### src/rtl/dmem_port_arbiter.sv
// dmem_port_arbiter: shares the single data-memory port between the execute
// stage and a secondary DMA/debug requester. The pipeline wins by default.
// A starvation counter forces a one-cycle pipeline stall (FORCE) so that a
// blocked DMA request is eventually served.
module dmem_port_arbiter #(
  parameter int unsigned STARVE_LIMIT = 8,
  parameter int unsigned CNT_W        = 4
) (
  input  logic        clk,
  input  logic        rst_n,
  input  logic        clk_en,
  input  logic        pipe_re,
  input  logic [3:0]  pipe_we,
  input  logic [31:0] pipe_addr,
  input  logic [31:0] pipe_wdata,
  output logic        pipe_stall,
  input  logic        dma_req,
  input  logic [3:0]  dma_we,
  input  logic [31:0] dma_addr,
  input  logic [31:0] dma_wdata,
  output logic        dma_gnt,
  output logic        dma_rvalid,
  output logic [31:0] dma_rdata,
  output logic [31:0] mem_addr,
  output logic [31:0] mem_wdata,
  output logic [3:0]  mem_we,
  input  logic [31:0] mem_rdata
);

  typedef enum logic [0:0] {
    ST_IDLE  = 1'b0,
    ST_FORCE = 1'b1
  } state_e;

  localparam logic [CNT_W-1:0] LIMIT_M1 = CNT_W'(STARVE_LIMIT - 1);
  localparam logic [CNT_W-1:0] CNT_ONE  = CNT_W'(1);
  localparam logic [CNT_W-1:0] CNT_ZERO = CNT_W'(0);

  state_e             state_q;
  logic [CNT_W-1:0]   cnt_q;
  logic               dma_rvalid_q;

  logic               pipe_active_s;
  logic               gnt_raw_s;
  logic [3:0]         we_raw_s;

  assign pipe_active_s = pipe_re | (pipe_we != 4'h0);

  // Port ownership mux: who drives the dmem address/data/byte-enables this cycle.
  always_comb begin
    mem_addr  = pipe_addr;
    mem_wdata = pipe_wdata;
    we_raw_s  = 4'h0;
    gnt_raw_s = 1'b0;
    case (state_q)
      ST_IDLE: begin
        if (pipe_active_s) begin
          we_raw_s = pipe_we;
        end else if (dma_req) begin
          mem_addr  = dma_addr;
          mem_wdata = dma_wdata;
          we_raw_s  = dma_we;
          gnt_raw_s = 1'b1;
        end else begin
          we_raw_s = 4'h0;
        end
      end
      ST_FORCE: begin
        // Pipe writes are masked here; the stalled store is replayed next cycle.
        mem_addr  = dma_addr;
        mem_wdata = dma_wdata;
        if (dma_req) begin
          we_raw_s  = dma_we;
          gnt_raw_s = 1'b1;
        end else begin
          we_raw_s = 4'h0;
        end
      end
      default: begin
        we_raw_s  = 4'h0;
        gnt_raw_s = 1'b0;
      end
    endcase
  end

  // With the clock enable low nothing may commit: no grant, no write strobe.
  assign dma_gnt = gnt_raw_s & clk_en;
  assign mem_we  = clk_en ? we_raw_s : 4'h0;

  // Arbitration FSM, starvation counter and DMA read-valid flag.
  always_ff @(posedge clk or negedge rst_n) begin
    if (!rst_n) begin
      state_q      <= ST_IDLE;
      cnt_q        <= CNT_ZERO;
      dma_rvalid_q <= 1'b0;
    end else if (clk_en) begin
      dma_rvalid_q <= dma_gnt & (dma_we == 4'h0);
      case (state_q)
        ST_IDLE: begin
          if (dma_req & pipe_active_s) begin
            if (cnt_q == LIMIT_M1) begin
              state_q <= ST_FORCE;
              cnt_q   <= CNT_ZERO;
            end else begin
              cnt_q <= cnt_q + CNT_ONE;
            end
          end else if (dma_gnt) begin
            cnt_q <= CNT_ZERO;
          end else begin
            // A dropped request keeps the accumulated count.
            cnt_q <= cnt_q;
          end
        end
        ST_FORCE: begin
          state_q <= ST_IDLE;
          cnt_q   <= CNT_ZERO;
        end
        default: begin
          state_q <= ST_IDLE;
          cnt_q   <= CNT_ZERO;
        end
      endcase
    end else begin
      state_q      <= state_q;
      cnt_q        <= cnt_q;
      dma_rvalid_q <= dma_rvalid_q;
    end
  end

  assign pipe_stall = (state_q == ST_FORCE);
  assign dma_rvalid = dma_rvalid_q;
  assign dma_rdata  = dma_rvalid_q ? mem_rdata : 32'h0000_0000;

endmodule

### config.mk
export PLATFORM = ihp-sg13g2
export DESIGN_NAME = dmem_port_arbiter
export DESIGN_NICKNAME = d
export VERILOG_FILES = /design/src/rtl/dmem_port_arbiter.sv
export SDC_FILE = /design/constraint.sdc
export NUM_CORES = 1
export LEC_CHECK = 0
export BUFFER_PORTS_ARGS = -buffer_cell sg13g2_buf_2
export CAP_MARGIN = 20
export CORE_ASPECT_RATIO = 0.9
export CORE_MARGIN = 20
export CORE_UTILIZATION = 28
export DETAILED_ROUTE_END_ITERATION = 10
export GPL_TIMING_DRIVEN = 1
export PLACE_DENSITY = 0.79
export RECOVER_POWER = 50
export SLEW_MARGIN = 25
export SYNTH_ARGS = -nofsm -noshare
export SYNTH_HDL_FRONTEND = slang
export SYNTH_SLANG_ARGS = --single-unit
### constraint.sdc
create_clock -name clk -period 1.1 [get_ports clk]
set_clock_uncertainty 0.1 [all_clocks]
set_input_delay 0.11 -clock clk [delete_from_list [all_inputs] [get_ports clk]]
set_output_delay 0.11 -clock clk [all_outputs]
set_load 0.05 [all_outputs]
### ihp-sg13g2_excerpts/config.mk
# Some lines of ihp-sg13g2/config.mk
# A value set with ?= is a default, which the design's own settings replace.
export DONT_USE_CELLS += \
sg13g2_lgcp_1 \
sg13g2_sighold \
sg13g2_slgcp_1 \
sg13g2_dfrbp_2
export IO_PLACER_V ?= Metal2
export IO_PLACER_H ?= Metal3
export CORE_MARGIN ?= 17.5
export PLACE_DENSITY ?= 0.65
export MIN_ROUTING_LAYER    ?= Metal2
export MAX_ROUTING_LAYER    ?= Metal5
### ihp-sg13g2_excerpts/tech.lef
# Some lines of ihp-sg13g2/lef/sg13g2_tech.lef
LAYER Metal1
  TYPE ROUTING ;
  DIRECTION HORIZONTAL ;
  PITCH 0.42 ;
  WIDTH 0.16 ;
END Metal1
LAYER Metal2
  TYPE ROUTING ;
  DIRECTION VERTICAL ;
  PITCH 0.48 ;
  WIDTH 0.20 ;
END Metal2
LAYER Metal3
  TYPE ROUTING ;
  DIRECTION HORIZONTAL ;
  PITCH 0.42 ;
  WIDTH 0.20 ;
END Metal3
LAYER Metal4
  TYPE ROUTING ;
  DIRECTION VERTICAL ;
  PITCH 0.48 ;
  WIDTH 0.20 ;
END Metal4
LAYER Metal5
  TYPE ROUTING ;
  DIRECTION HORIZONTAL ;
  PITCH 0.42 ;
  WIDTH 0.20 ;
END Metal5
# Some lines of ihp-sg13g2/lef/sg13g2_stdcell.lef
SITE CoreSite
  CLASS CORE ;
  SIZE 0.48 BY 3.78 ;
END CoreSite
### ihp-sg13g2_excerpts/setRC.tcl
# Some lines of ihp-sg13g2/setRC.tcl
# Resistance in kohm and capacitance in pF, per um of wire. Final timing uses extracted values instead.
set_layer_rc -layer Metal2 -resistance 2.53519E-03 -capacitance 1.69121E-04
set_layer_rc -layer Metal3 -resistance 1.54329E-03 -capacitance 1.82832E-04
set_layer_rc -layer Metal4 -resistance 6.31424E-04 -capacitance 1.66454E-04
set_layer_rc -layer Metal5 -resistance 6.84051E-04 -capacitance 8.57431E-05
set_wire_rc -signal -resistance 2.07259E-03 -capacitance 1.73072E-04
set_wire_rc -clock -resistance 2.48603E-03 -capacitance 1.44812E-04
### ihp-sg13g2_excerpts/cells.lib
/* An excerpt, not the whole library; the values are those that the flow read. It holds, for a
   selection of cell families, the type with the most total area after synthesis of run 1. Some
   cells of the worst setup path after synthesis of run 1 are included. Delay tables are given for
   some arcs of that path. Of an arc's conditions, only those that set its delay on the path are
   kept. Other cells, attributes and tables are omitted. */
/* ihp-sg13g2/lib/sg13g2_stdcell_typ_1p20V_25C.lib */
library (sg13g2_stdcell_typ_1p20V_25C) {
  delay_model : table_lookup;
  capacitive_load_unit (1,pf);
  leakage_power_unit : "1pW";
  time_unit : "1ns";
  voltage_unit : "1V";
  nom_temperature : 25;
  nom_voltage : 1.2;
  operating_conditions (sg13g2_stdcell_typ_1p20V_25C) {
    process : 1;
    temperature : 25;
    voltage : 1.2;
  }
  lu_table_template (TIMING_DELAY_7x7ds1) {
    variable_1 : input_net_transition;
    variable_2 : total_output_net_capacitance;
  }
  cell (sg13g2_a21o_1) {
    area : 12.7008;
    pin (X) {
      direction : "output";
      function : "((A1*A2)+B1)";
      max_capacitance : 0.3;
      timing () {
        related_pin : "B1";
        timing_sense : positive_unate;
        timing_type : combinational;
        when : "(A1 * !A2)";
        cell_fall (TIMING_DELAY_7x7ds1) {
          index_1 ("0.0186, 0.0966, 0.174, 0.3294, 0.6408, 1.263, 2.5074");
          index_2 ("0.001, 0.0234, 0.039, 0.0648, 0.108, 0.18, 0.3");
          values ( \
            "0.0901402, 0.154753, 0.190701, 0.248833, 0.345181, 0.505336, 0.771759", \
            "0.12255, 0.187535, 0.223801, 0.282021, 0.378277, 0.538487, 0.805015", \
            "0.146158, 0.212662, 0.249121, 0.307515, 0.404032, 0.564307, 0.83072", \
            "0.180788, 0.24963, 0.286374, 0.344934, 0.441959, 0.602351, 0.869126", \
            "0.228856, 0.303456, 0.340949, 0.39918, 0.496167, 0.656833, 0.923722", \
            "0.291131, 0.376099, 0.414691, 0.472539, 0.569275, 0.729958, 0.997325", \
            "0.370661, 0.475097, 0.517637, 0.578478, 0.676273, 0.835808, 1.10286" \
          );
        }
      }
    }
    pin (A1) {
      direction : "input";
      capacitance : 0.00271758;
    }
    pin (A2) {
      direction : "input";
      capacitance : 0.00280734;
    }
    pin (B1) {
      direction : "input";
      capacitance : 0.00263163;
    }
  }
  cell (sg13g2_a21oi_1) {
    area : 9.072;
    cell_leakage_power : 114.477;
    pin (Y) {
      direction : "output";
      function : "!((A1*A2)+B1)";
      max_capacitance : 0.3;
    }
    pin (A1) {
      direction : "input";
      capacitance : 0.00301392;
    }
    pin (A2) {
      direction : "input";
      capacitance : 0.00304949;
    }
    pin (B1) {
      direction : "input";
      capacitance : 0.00287829;
    }
  }
  cell (sg13g2_and2_1) {
    area : 9.072;
    cell_leakage_power : 137.61;
    pin (X) {
      direction : "output";
      function : "(A*B)";
      max_capacitance : 0.3;
    }
    pin (A) {
      direction : "input";
      capacitance : 0.00254256;
    }
    pin (B) {
      direction : "input";
      capacitance : 0.00253612;
    }
  }
  cell (sg13g2_buf_16) {
    area : 45.36;
    cell_leakage_power : 1385.39;
    pin (X) {
      direction : "output";
      function : "A";
      max_capacitance : 4.8;
      timing () {
        related_pin : "A";
        timing_sense : positive_unate;
        timing_type : combinational;
        cell_rise (TIMING_DELAY_7x7ds1) {
          index_1 ("0.0186, 0.0966, 0.174, 0.3294, 0.6408, 1.263, 2.5074");
          index_2 ("0.001, 0.3744, 0.624, 1.0368, 1.728, 2.88, 4.8");
          values ( \
            "0.0559696, 0.129942, 0.174003, 0.246122, 0.366899, 0.567565, 0.901839", \
            "0.09361, 0.168776, 0.212744, 0.284899, 0.405533, 0.606663, 0.940961", \
            "0.118026, 0.195208, 0.238981, 0.311206, 0.431669, 0.632459, 0.966917", \
            "0.153532, 0.234971, 0.278392, 0.350112, 0.470125, 0.670778, 1.00496", \
            "0.20233, 0.294003, 0.336776, 0.408536, 0.527923, 0.72739, 1.06152", \
            "0.267844, 0.375442, 0.419163, 0.490642, 0.60992, 0.808407, 1.14129", \
            "0.357741, 0.487835, 0.534002, 0.609052, 0.728364, 0.926306, 1.25873" \
          );
        }
      }
    }
    pin (A) {
      direction : "input";
      capacitance : 0.0170499;
    }
  }
  cell (sg13g2_dfrbpq_1) {
    area : 48.9888;
    cell_leakage_power : 510.516;
    pin (Q) {
      direction : "output";
      function : "IQ";
      max_capacitance : 0.3;
    }
    pin (CLK) {
      direction : "input";
      capacitance : 0.00276968;
    }
    pin (D) {
      direction : "input";
      capacitance : 0.00141962;
    }
    pin (RESET_B) {
      direction : "input";
      capacitance : 0.00508666;
    }
    ff (IQ,IQN) {
      clear : "RESET_B'";
      clocked_on : "CLK";
      next_state : "D";
    }
  }
  cell (sg13g2_mux2_1) {
    area : 18.144;
    cell_leakage_power : 246.339;
    pin (X) {
      direction : "output";
      function : "(!S*A0)+(S*A1)";
      max_capacitance : 0.3;
    }
    pin (A0) {
      direction : "input";
      capacitance : 0.00278055;
    }
    pin (A1) {
      direction : "input";
      capacitance : 0.00288461;
    }
    pin (S) {
      direction : "input";
      capacitance : 0.00505031;
    }
  }
}
* After elaboration in Yosys (flattened, before gate mapping) *
Index checks and enable logic that the tools add are counted.

word-level totals
  register bits after elaboration = 6
  latch bits = 0
  memory bits (writable) = 0
  bits in read-only memories = 0
  output and inout bits = 103
  word-level logic and storage cells = 35
  memories kept = 0

cells by class
  add/subtract/negate cells = 1
  multiply operators = 0
  divide/modulo/power cells = 0
  order comparisons = 0
  equal/unequal tests = 2
  shift-type cells = 0
  muxes and demuxes = 21
  bitwise operators = 5
  reduce and logical (&&, ||, !) cells = 3

operators with widths
  operator               count
  $mux W32               5
  $pmux W32 S2           2
  $mux W4                6
  $pmux W4 S2            2
  $add A4 B1 Y4 const B  1
  $eq A4 B3 Y1 const B   1
  $logic_not A4 Y1       1
  $mux W1                4
  $pmux W1 S2            2
  $reduce_bool A4 Y1     1
  $and A1 B1 Y1          3
  $ne A3 B3 Y1 const B   1
  $reduce_and A2 Y1      1
  $not A1 Y1             1
  $or A1 B1 Y1           1

* Logic depth before layout (Yosys ltp) *
Gate-level depths: netlist of run 1.

  word-level depth = 8
  mapped depth = 7
  gate-level depth less buffers = 4

* Worst setup path after synthesis of run 1 *
No wires, ideal clock.

  kind = reg-to-output
  start point = register state_q, in the netlist pipe_stall
  end point = output port mem_addr[0]
  arrival = 1.105 ns
  required time = 0.890 ns
  setup slack = -0.215 ns
  cell stages (with the launch flop) = 7
  buffers on the path = 3
  cells stage by stage = dfrbpq_1 > a21o_1 > buf_8 > o21ai_1 > buf_8 > buf_16 > mux2_1

between the ends
  cells in the longest elaborated chain, start to end = 2

ends and longest elaborated chain
  element                 RTL line  source
  from (decl)             39        state_e state_q;
  from (signal assigned)  124       state_q <= state_q;
  $not A1 Y1              -
  $pmux W32 S2 (*)        55        case (state_q)
  to (decl)               24        output logic [31:0] mem_addr,

Every way passes the cells marked *; elsewhere a longest branch is shown, timed or not.

* Worst setup path after layout of run 1 *
  start point = register state_q, in the netlist pipe_stall
  end point = output port mem_addr[11]

The elaborated chain is that of the path after synthesis.

* The excerpt's cells in the synthesized netlist of run 1 *
instances and area
  library cell      count  area of all instances (um2)
  mux2_1            64     1161.2
  and2_1            34     308.4
  dfrbpq_1          6      293.9
  buf_16            6      272.2
  a21oi_1           8      72.6
  a21o_1            2      25.4
  other types (15)  42     397.3
  total             162    2531.1

* Cell delays on the worst setup path before layout of run 1 *
No wires, ideal clock.

start of the path
  kind = reg-to-output
  clock arrival at the launching flip-flop = 0.0000 ns

arcs
  library cell  pins      edges         input slew (ns)  output load (pF)  arc delay (ns)
  dfrbpq_1      CLK to Q  rise to fall  0.0000           0.0581            0.2770
  a21o_1        B1 to X   fall to fall  0.1820           0.0084            0.1700
  buf_8         A to X    fall to fall  0.0464           0.0205            0.0832
  o21ai_1       B1 to Y   fall to rise  0.0242           0.0087            0.0551
  buf_8         A to X    rise to rise  0.1343           0.1244            0.1553
  buf_16        A to X    rise to rise  0.0768           0.0510            0.0941
  mux2_1        S to X    rise to fall  0.0291           0.0500            0.2702

end of the path
  arrival = 1.1049 ns
  required time = 0.8900 ns
  setup slack = -0.2149 ns

==> flow_summary.yaml, run 1 <==
run_status:
  outcome: "complete, but fails checks"
  violations: "negative setup slack"
worst_setup_path:
  start_kind: "flop"
  cp_common_cell: "buf_8"
  critPathKind: "reg -> out"
  cp_slowest_cell: "dfrbpq_2"
  crit_path_max_fanout: 8
  cp-end-kind: "primary output"
  cp.arrival_ns: 1.14
  worstPathRequired_ns: 0.89
  slowest_delay_ns: 0.20
  cp_cell_sequence: "a21o_1, o21ai_1, buf_8, buf_8, mux2_2, buf_8"
cts:
  hold_buffers: 0
  clockBufferDepth: 2
  cts_inserted_buffers: 3
  cts_sinks: 6
  cts_root_buf: "buf_4"
  path_clk_slew_ns: 0.03
  cts-htree-levels: 1
  clock_latency_ns: 0.16
  cts_tree: "done"
die:
  dieArea_sq_mm: 0.0183
  num_rows: 23
  start_util_pct: 29.2
  die_y_um: 130
  io_pins: 276
  core_area_sq_mm: 0.00868
  tapcell.inserted: 0
  die_w_um: 140
placement:
  dp_slack_ns: -0.214
  port-buffer-count: 275
  place_congestion: 0.701
  post-dp-hpwl_um: 13500
  place_area_sq_mm: 0.00510
  placed_cells_incl_taps: 455
route:
  dr.pass1.iters: 5
  wl_per_cell_um: 37.3
  viasPerCell: 5.22
  drtAntennaViolNets: 0
  drtIter0Drc: 204
  drc_errors: 0
  wirelength_um: 17200
  vias: 2399
timing:
  finalSetupViolCount: 66
  setup_slack_ns: -0.252
  fanout_violations: 0
  min_period_ns: 1.35
  hold_viol: 0
  slew_viol_final: 0
  tightest_slew_ns: 0.244
  rsz0062_at_grt: "yes"
  max_freq_mhz: 740
  slew_headroom_pct: 90.3
  period_share_pct: 123
power_and_ir_drop:
  total_power_w: 0.00234
  seq_power_share_pct: 16.2
  p_leak_nw: 245
  switchingPower_w: 0.000911
  internal_power_w: 0.00143
  pwr-share-clk_pct: 7.1
  p_comb_share_pct: 76.6
  p_per_area_mw_per_mm2: 371
  sw_frac_of_total_pct: 38.9
  ir_drop_mv: 4.81
grt:
  grt.overflow.total: 0
  grt_max_degree: 9
  grt_pass1_wl_um: 23100
  groute.usage.overall_pct: 12.2
  antenna_found_initial: 0
  grt_pass1_vias: 2492
final_layout:
  layout-drive-gt1-share_pct: 77.0
  final_cell_mix: "buf_2, buf_8, mux2_2"
  fin_util_pct: 72.6
  n_antenna_cell: 0
  layout.cells.most_common: "buf_2"
  fin_cells: 460
  nets: 634
  area_delta_synth_final_pct: 149
  fillers: 353
  design_area_sq_mm: 0.00631
synth:
  syn_nets: 335
  yosysTopAreaCellShare_pct: 45.9
  synthDistinctLibCells: 21
  ys_top_cells_by_area: "mux2_1, and2_1, dfrbpq_1"
  yosysSeqAreaShare_pct: 11.6
  ys_seq_elements: 6
  synth_area_sq_mm: 0.00253
  syn_avg_cell_area_sq_um: 15.6
  synthCells: 162
  yosys_warnings: 1
  synth_area_leader_cell: "mux2_1"
job:
  drv_cap: 0
worst_hold_path:
  hold_class: "in -> reg"
[critical path: cells and delay by family (launching register included)]
kind | cells | cell delay [ns]
muxes | 1 | 0.20
DFF | 1 | 0.20
buffers and inverters | 3 | 0.36
AOI/OAI and AO/OA | 2 | 0.21
[layer usage]
metal   wire [um]  global-route usage (%)  up-vias  share of wire, %
Metal1          -                       -     1171                 -
Metal2       8390                    28.9     1150                49
Metal3       8320                    20.2       78                48
Metal4        463                   0.604        0               2.7
Metal5          0                       0        -                 0
[cell families (layout without fill, tap and decap cells)]
group                  Yosys count  count (layout)  synth area share [%]
multiplexers                    64              64                  45.9
AND/OR/NAND/NOR                 55              55                  20.4
buffers and inverters           19             317                  15.3
AO/OA/AOI/OAI                   18              18                  6.81
flip-flops                       6               6                  11.6
[per-stage QoR]
stage               setup TNS (ns)  hold WS (ns)
floorplan                    -8.91        0.0838
global placement            -11.96         0.167
detailed placement          -12.40         0.171
CTS                         -13.09       0.00421
global route                -18.57       0.00356
finish                      -14.55       0.00905
[Yosys cell counts, drive strengths merged]
cell and count:
dfrbpq 6, mux2 64, nand4 1, nor4 4
and2 34, nor2 1, a21oi 8, buf 13
a21o 2, nand3 3, nand2b 4, or4 1
nor2b 1, nand2 4, o21ai 7, a22oi 1
nor3 2, inv 6
[registers in the layout (all words and copies together) (netlist names)]
register,cells
cnt_q,4
dma_rvalid,1
pipe_stall,1
[worst paths after layout]
path / slack [ns] / from / end / depth (start not counted)
worst max-delay path: -0.25 / pipe_stall / mem_addr[11] / 6
worst min-delay path: 0.009 / clk_en / dma_rvalid / 2
worst max register to register: 0.11 / pipe_stall / cnt_q[2] / 5
worst min register to register: 0.18 / cnt_q[3] / cnt_q[3] / 1
max in group asynchronous: 0.72 / rst_n / cnt_q[2] / 1
min in group asynchronous: 0.16 / rst_n / pipe_stall / 1
[what timing repair did]
item                                    CTS  global route
pin swaps                                 6             3
gates cloned                              0             0
resized for setup                       147             5
setup buffers                             1             1
endpoints found under the setup margin   66            70
[power groups by stage]
stage	combinational, W	sequential (W)	clock (W)
global placement	0.00129	0.000382	0
CTS	0.00174	0.000380	0.000173
floorplan	0.000903	0.000386	0
finish	0.00179	0.000380	0.000167
detailed placement	0.00131	0.000383	0
global route	0.00185	0.000384	0.000183
[area by class of cell]
cell class / instances / area, sq um / area share, %
flip-flops and latches: 6 / 296 / 4.69
clock buffers: 4 / 50.8 / 0.806
repair buffers: 307 / 3950 / 62.6
multi-input cells: 137 / 1980 / 31.3
inverters: 6 / 32.7 / 0.518
(Power assumes the default switching activity.)
==> run 2: changes to the inputs <==
Settings changed: CAP_MARGIN 20 to unset, SETUP_SLACK_MARGIN set to 0.2, SKIP_LAST_GASP set to 1.
==> run 2 against run 1 <==
- clock power rose by 7%
- setup slack got worse by 0.036 ns
- critical path depth rose by 2
- global-route usage rose by 1.1 points
- cell area rose by 16%
- non-clock buffer count rose by 15
- fmax fell by 2.6%
- highest routed layer unchanged
- first-iteration DRC count rose by 50%
- the run still ends with negative setup slack unresolved
- combinational power rose by 8%
==> flow_summary.yaml, run 2 (synthesized netlist as in run 1, its figures left out) <==
placement:
  post-dp-hpwl_um: 13700
  place_congestion: 0.699
  port-buffer-count: 275
  dp_slack_ns: -0.236
timing:
  tns_ns: -17.87
  setup_slack_ns: -0.288
  tightest_slew_ns: 0.228
  period_share_pct: 126
  min_period_ns: 1.39
  max_freq_mhz: 721
  hold_viol: 0
  fanout_violations: 0
  slew_viol_final: 0
  slew_headroom_pct: 90.9
  rsz0062_at_grt: "yes"
  finalSetupViolCount: 71
grt:
  groute.usage.overall_pct: 13.3
  use_metal4_pct: 0.982
  use_metal3_pct: 20.4
  antenna_found_initial: 0
  grt_max_degree: 9
  grt_pass1_wl_um: 25100
  grt.overflow.total: 0
  top_usage_layer: "Metal2"
  grt_pass1_vias: 2684
  grt.metal2_usage_pct: 33.2
worst_setup_path:
  critPathKind: "in -> out"
  cp_common_cell: "buf_8"
  crit_path_max_fanout: 7
  worstPathRequired_ns: 0.89
  path_delay_family: "buffers and inverters"
  cp_slowest_cell: "nor4_2"
  worst-path-buf-inv: 4
  cp-end-kind: "primary output"
  cp_cell_sequence: "buf_16, nor4_2, a21o_1, o21ai_1, buf_2, buf_8, mux2_2, buf_8"
  cp.arrival_ns: 1.18
  start_kind: "primary input"
  slowest_delay_ns: 0.21
power_and_ir_drop:
  pwr-share-clk_pct: 7.1
  ir_drop_mv: 2.88
  sw_frac_of_total_pct: 39.2
  p_leak_nw: 227
  p_per_area_mw_per_mm2: 344
  p_comb_share_pct: 77.4
  seq_power_share_pct: 15.5
  internal_power_w: 0.00152
  switchingPower_w: 0.000983
  total_power_w: 0.00251
route:
  wirelength_um: 20700
  drtIter0Drc: 306
  viasPerCell: 5.82
  wl_per_cell_um: 43.5
  drtAntennaViolNets: 0
  vias: 2764
  drc_errors: 0
  dr.pass1.iters: 4
final_layout:
  layout.cells.most_common: "buf_2"
  n_antenna_cell: 0
  final_cell_mix: "buf_2, buf_8, mux2_2"
  area_delta_synth_final_pct: 188
  nets: 649
  largest_reg_flops: 4
  layout-drive-gt1-share_pct: 87.2
  top_register: "cnt_q"
cts:
  hold_buffers: 0
  cts-htree-levels: 1
  cts_inserted_buffers: 3
  clockBufferDepth: 2
  cts_root_buf: "buf_4"
  cts_tree: "done"
  cts_sinks: 6
  clock_latency_ns: 0.17
  path_clk_slew_ns: 0.04
run_status:
  violations: "negative setup slack"
  outcome: "complete, but fails checks"
die:
  die_y_um: 130
  core_area_sq_mm: 0.00868
  num_rows: 23
  die_w_um: 140
  io_pins: 276
  dieArea_sq_mm: 0.0183
  tapcell.inserted: 0
  start_util_pct: 29.2
worst_hold_path:
  hold_class: "in -> reg"
job:
  drv_cap: 0
-- run 2: changes by cell type in the layout (fill, tap and decap cells not counted), sizes merged --
cell	previous run	this run
buf	311	326
-- run 2: per-layer routing --
metal   vias to the layer above  routed length [um]
Metal4                        0                1470
Metal3                      174                8980
Metal1                     1202                   -
Metal5                        -                   0
Metal2                     1388               10200
-- run 2: metrics by stage --
stage	hold slack [ns]	instance area, sq um	utilization, %	std cells
after CTS	0.0309	6810	78.4	470
after detailed placement	0.170	5160	59.5	456
after floorplan	0.0838	2740	-	162
final	0.0550	7290	84.0	475
after global placement	0.166	5160	59.5	456
after global routing	0.0597	7290	84.0	475
-- run 2: layout make-up --
class	instances	area [sq um]
timing repair buffer	322	4850
sequential	6	301
multi-input combinational	137	2060
inverter	6	32.7
clock buffer	4	50.8
fill	240	1390
-- run 2: worst paths after layout --
kind / startpoint / end / slack, ns / depth (start not counted)
worst max-delay path: pipe_we[3] / mem_addr[21] / -0.29 / 8
worst min-delay path: clk_en / dma_rvalid / 0.05 / 2
worst max register to register: pipe_stall / cnt_q[1] / -0.08 / 8
worst min register to register: cnt_q[3] / cnt_q[3] / 0.18 / 1
max in group asynchronous: rst_n / cnt_q[3] / 0.73 / 1
min in group asynchronous: rst_n / dma_rvalid / 0.15 / 1
-- run 2: what timing repair did --
action                     in CTS  in global routing
resized for setup             216                 47
pin swaps                      10                 12
setup buffers                  10                  5
setup endpoints to repair     104                108
-- run 2: power by group through the flow --
stage               combinational (W)  clock, W  sequential (W)
floorplan                    0.000907         0        0.000386
global placement              0.00129         0        0.000381
detailed placement            0.00132         0        0.000383
CTS                           0.00180  0.000171        0.000380
global route                  0.00200  0.000194        0.000389
finish                        0.00194  0.000179        0.000387
==> run 3: changes to the inputs <==
Settings changed: CTS_CLUSTER_DIAMETER set to 40, GPL_TIMING_DRIVEN 1 to 0, RECOVER_POWER 50 to unset.
==> run 3 against run 2 <==
- total power rose by 8.9%
- largest cell class unchanged
- utilization rose by 8.7 points
- count of clock-buffer cells in the layout fell by 1
- the flow still finishes with violations (negative setup slack)
- combinational power rose by 12%
- clock power fell by 13%
- sequential share of layout area fell by 0.43 points
- non-clock buffer count rose by 14
==> flow_summary.yaml, run 3 (synthesized netlist as in run 1, its figures left out) <==
route:
  drtAntennaViolNets: 0
  vias: 2892
  wl_per_cell_um: 45.1
  viasPerCell: 5.93
  drtIter0Drc: 307
  wirelength_um: 22000
  dr.pass1.iters: 4
  drc_errors: 0
job:
  drv_cap: 0
final_layout:
  fin_cells: 488
  nets: 663
  area_delta_synth_final_pct: 218
  layout.cells.most_common: "buf_2"
  final_cell_mix: "buf_2, buf_8, mux2_2"
  seqCellArea_sq_um: 298
  largest_reg_flops: 4
  top_register: "cnt_q"
  fillers: 172
  layout-drive-gt1-share_pct: 88.7
  multi_input_area_sq_mm: 0.00208
  n_antenna_cell: 0
  fin_util_pct: 92.7
power_and_ir_drop:
  sw_frac_of_total_pct: 38.4
  ir_drop_mv: 3.67
  switchingPower_w: 0.00105
  total_power_w: 0.00273
  internal_power_w: 0.00168
  p_per_area_mw_per_mm2: 339
  pwr-share-clk_pct: 5.7
  p_leak_nw: 204
  p_comb_share_pct: 79.9
  seq_power_share_pct: 14.4
placement:
  placed_cells_incl_taps: 448
  place_congestion: 0.698
  post-dp-hpwl_um: 13700
  port-buffer-count: 275
timing:
  slew_headroom_pct: 90.5
  setup_slack_ns: -0.479
  tns_ns: -31.38
  min_period_ns: 1.58
  finalSetupViolCount: 75
  rsz0062_at_grt: "yes"
  fanout_violations: 0
  slew_viol_final: 0
  max_freq_mhz: 633
  tightest_slew_ns: 0.238
  period_share_pct: 144
  hold_viol: 0
worst_setup_path:
  worstPathRequired_ns: 0.89
  cp.arrival_ns: 1.37
  start_kind: "primary input"
  cp-end-kind: "primary output"
  crit_path_max_fanout: 3
  critPathKind: "in -> out"
cts:
  cts_sinks: 6
  cts_inserted_buffers: 3
  cts_tree: "done"
  hold_buffers: 0
  path_clk_slew_ns: 0.03
  clock_latency_ns: 0.16
  clockBufferDepth: 2
  cts_root_buf: "buf_4"
  cts-htree-levels: 1
grt:
  grt.overflow.total: 0
  antenna_found_initial: 0
  grt_pass1_wl_um: 27100
  groute.usage.overall_pct: 14.4
  grt_pass1_vias: 2736
  grt_max_degree: 9
run_status:
  outcome: "complete, but fails checks"
  violations: "negative setup slack"
die:
  start_util_pct: 29.2
  die_w_um: 140
  core_area_sq_mm: 0.00868
  num_rows: 23
  dieArea_sq_mm: 0.0183
  die_y_um: 130
  tapcell.inserted: 0
  io_pins: 276
worst_hold_path:
  hold_class: "in -> async"
-- run 3: metal layers --
metal | up-vias | part of all wire, % | global-route usage [%] | routed length (um)
Metal4 | 2 | 8.7 | 0.806 | 1910
Metal1 | 1232 | - | - | -
Metal5 | - | 0.014 | 0 | 3
Metal3 | 200 | 43 | 21.7 | 9510
Metal2 | 1458 | 48 | 37.0 | 10600
-- run 3: stage by stage --
step           cell area [sq um]  worst slack, ns  hold slack (ns)
4_1_cts                     7560           -0.339           0.0485
5_1_grt                     8040           -0.555           0.0678
2_1_floorplan               2740           -0.144           0.0838
3_5_place_dp                5310           -0.916            0.178
3_3_place_gp                5230           -0.367            0.166
6_report                    8040           -0.479           0.0717
-- run 3: final timing paths --
kind / depth (start not counted) / slack, ns / from / end
setup / recovery: 14 / -0.48 / pipe_we[1] / mem_we[0]
hold / removal: 1 / 0.07 / rst_n / dma_rvalid
setup reg to reg: 9 / -0.19 / pipe_stall / cnt_q[1]
hold reg to reg: 1 / 0.18 / cnt_q[3] / cnt_q[3]
max in group asynchronous: 1 / 0.81 / rst_n / cnt_q[3]
min in group clk: 2 / 0.08 / clk_en / dma_rvalid
-- run 3: power groups by stage --
stage                     logic, W  clock network (W)  registers [W]
after floorplan           0.000907                  0       0.000386
final                      0.00218           0.000155       0.000393
after global placement     0.00135                  0       0.000381
after global routing       0.00223           0.000165       0.000394
after CTS                  0.00193           0.000151       0.000380
after detailed placement   0.00139                  0       0.000385
-- run 3: what timing repair did --
item	CTS	global route
pin swaps	13	15
setup endpoints to repair	107	107
resized for setup	261	34
setup buffers	17	20
-- run 3: critical path: stages --
cell and delay [ns]:
buf_16 0.06, nor4_2 0.17, buf_2 0.12, buf_2 0.08, buf_2 0.08, buf_2 0.07
buf_2 0.07, buf_1 0.06, buf_1 0.07, buf_1 0.08, buf_2 0.10, o21ai_1 0.08
a21oi_2 0.10, buf_8 0.11
-- run 3: cell type report --
| cell class | instances | area share [%] |
|---|---|---|
| clock buffer | 3 | 0.541 |
| multi-input combinational | 137 | 25.9 |
| timing repair buffer | 323 | 63.2 |
| inverter | 6 | 0.406 |
| buffer | 13 | 6.25 |
| sequential | 6 | 3.70 |
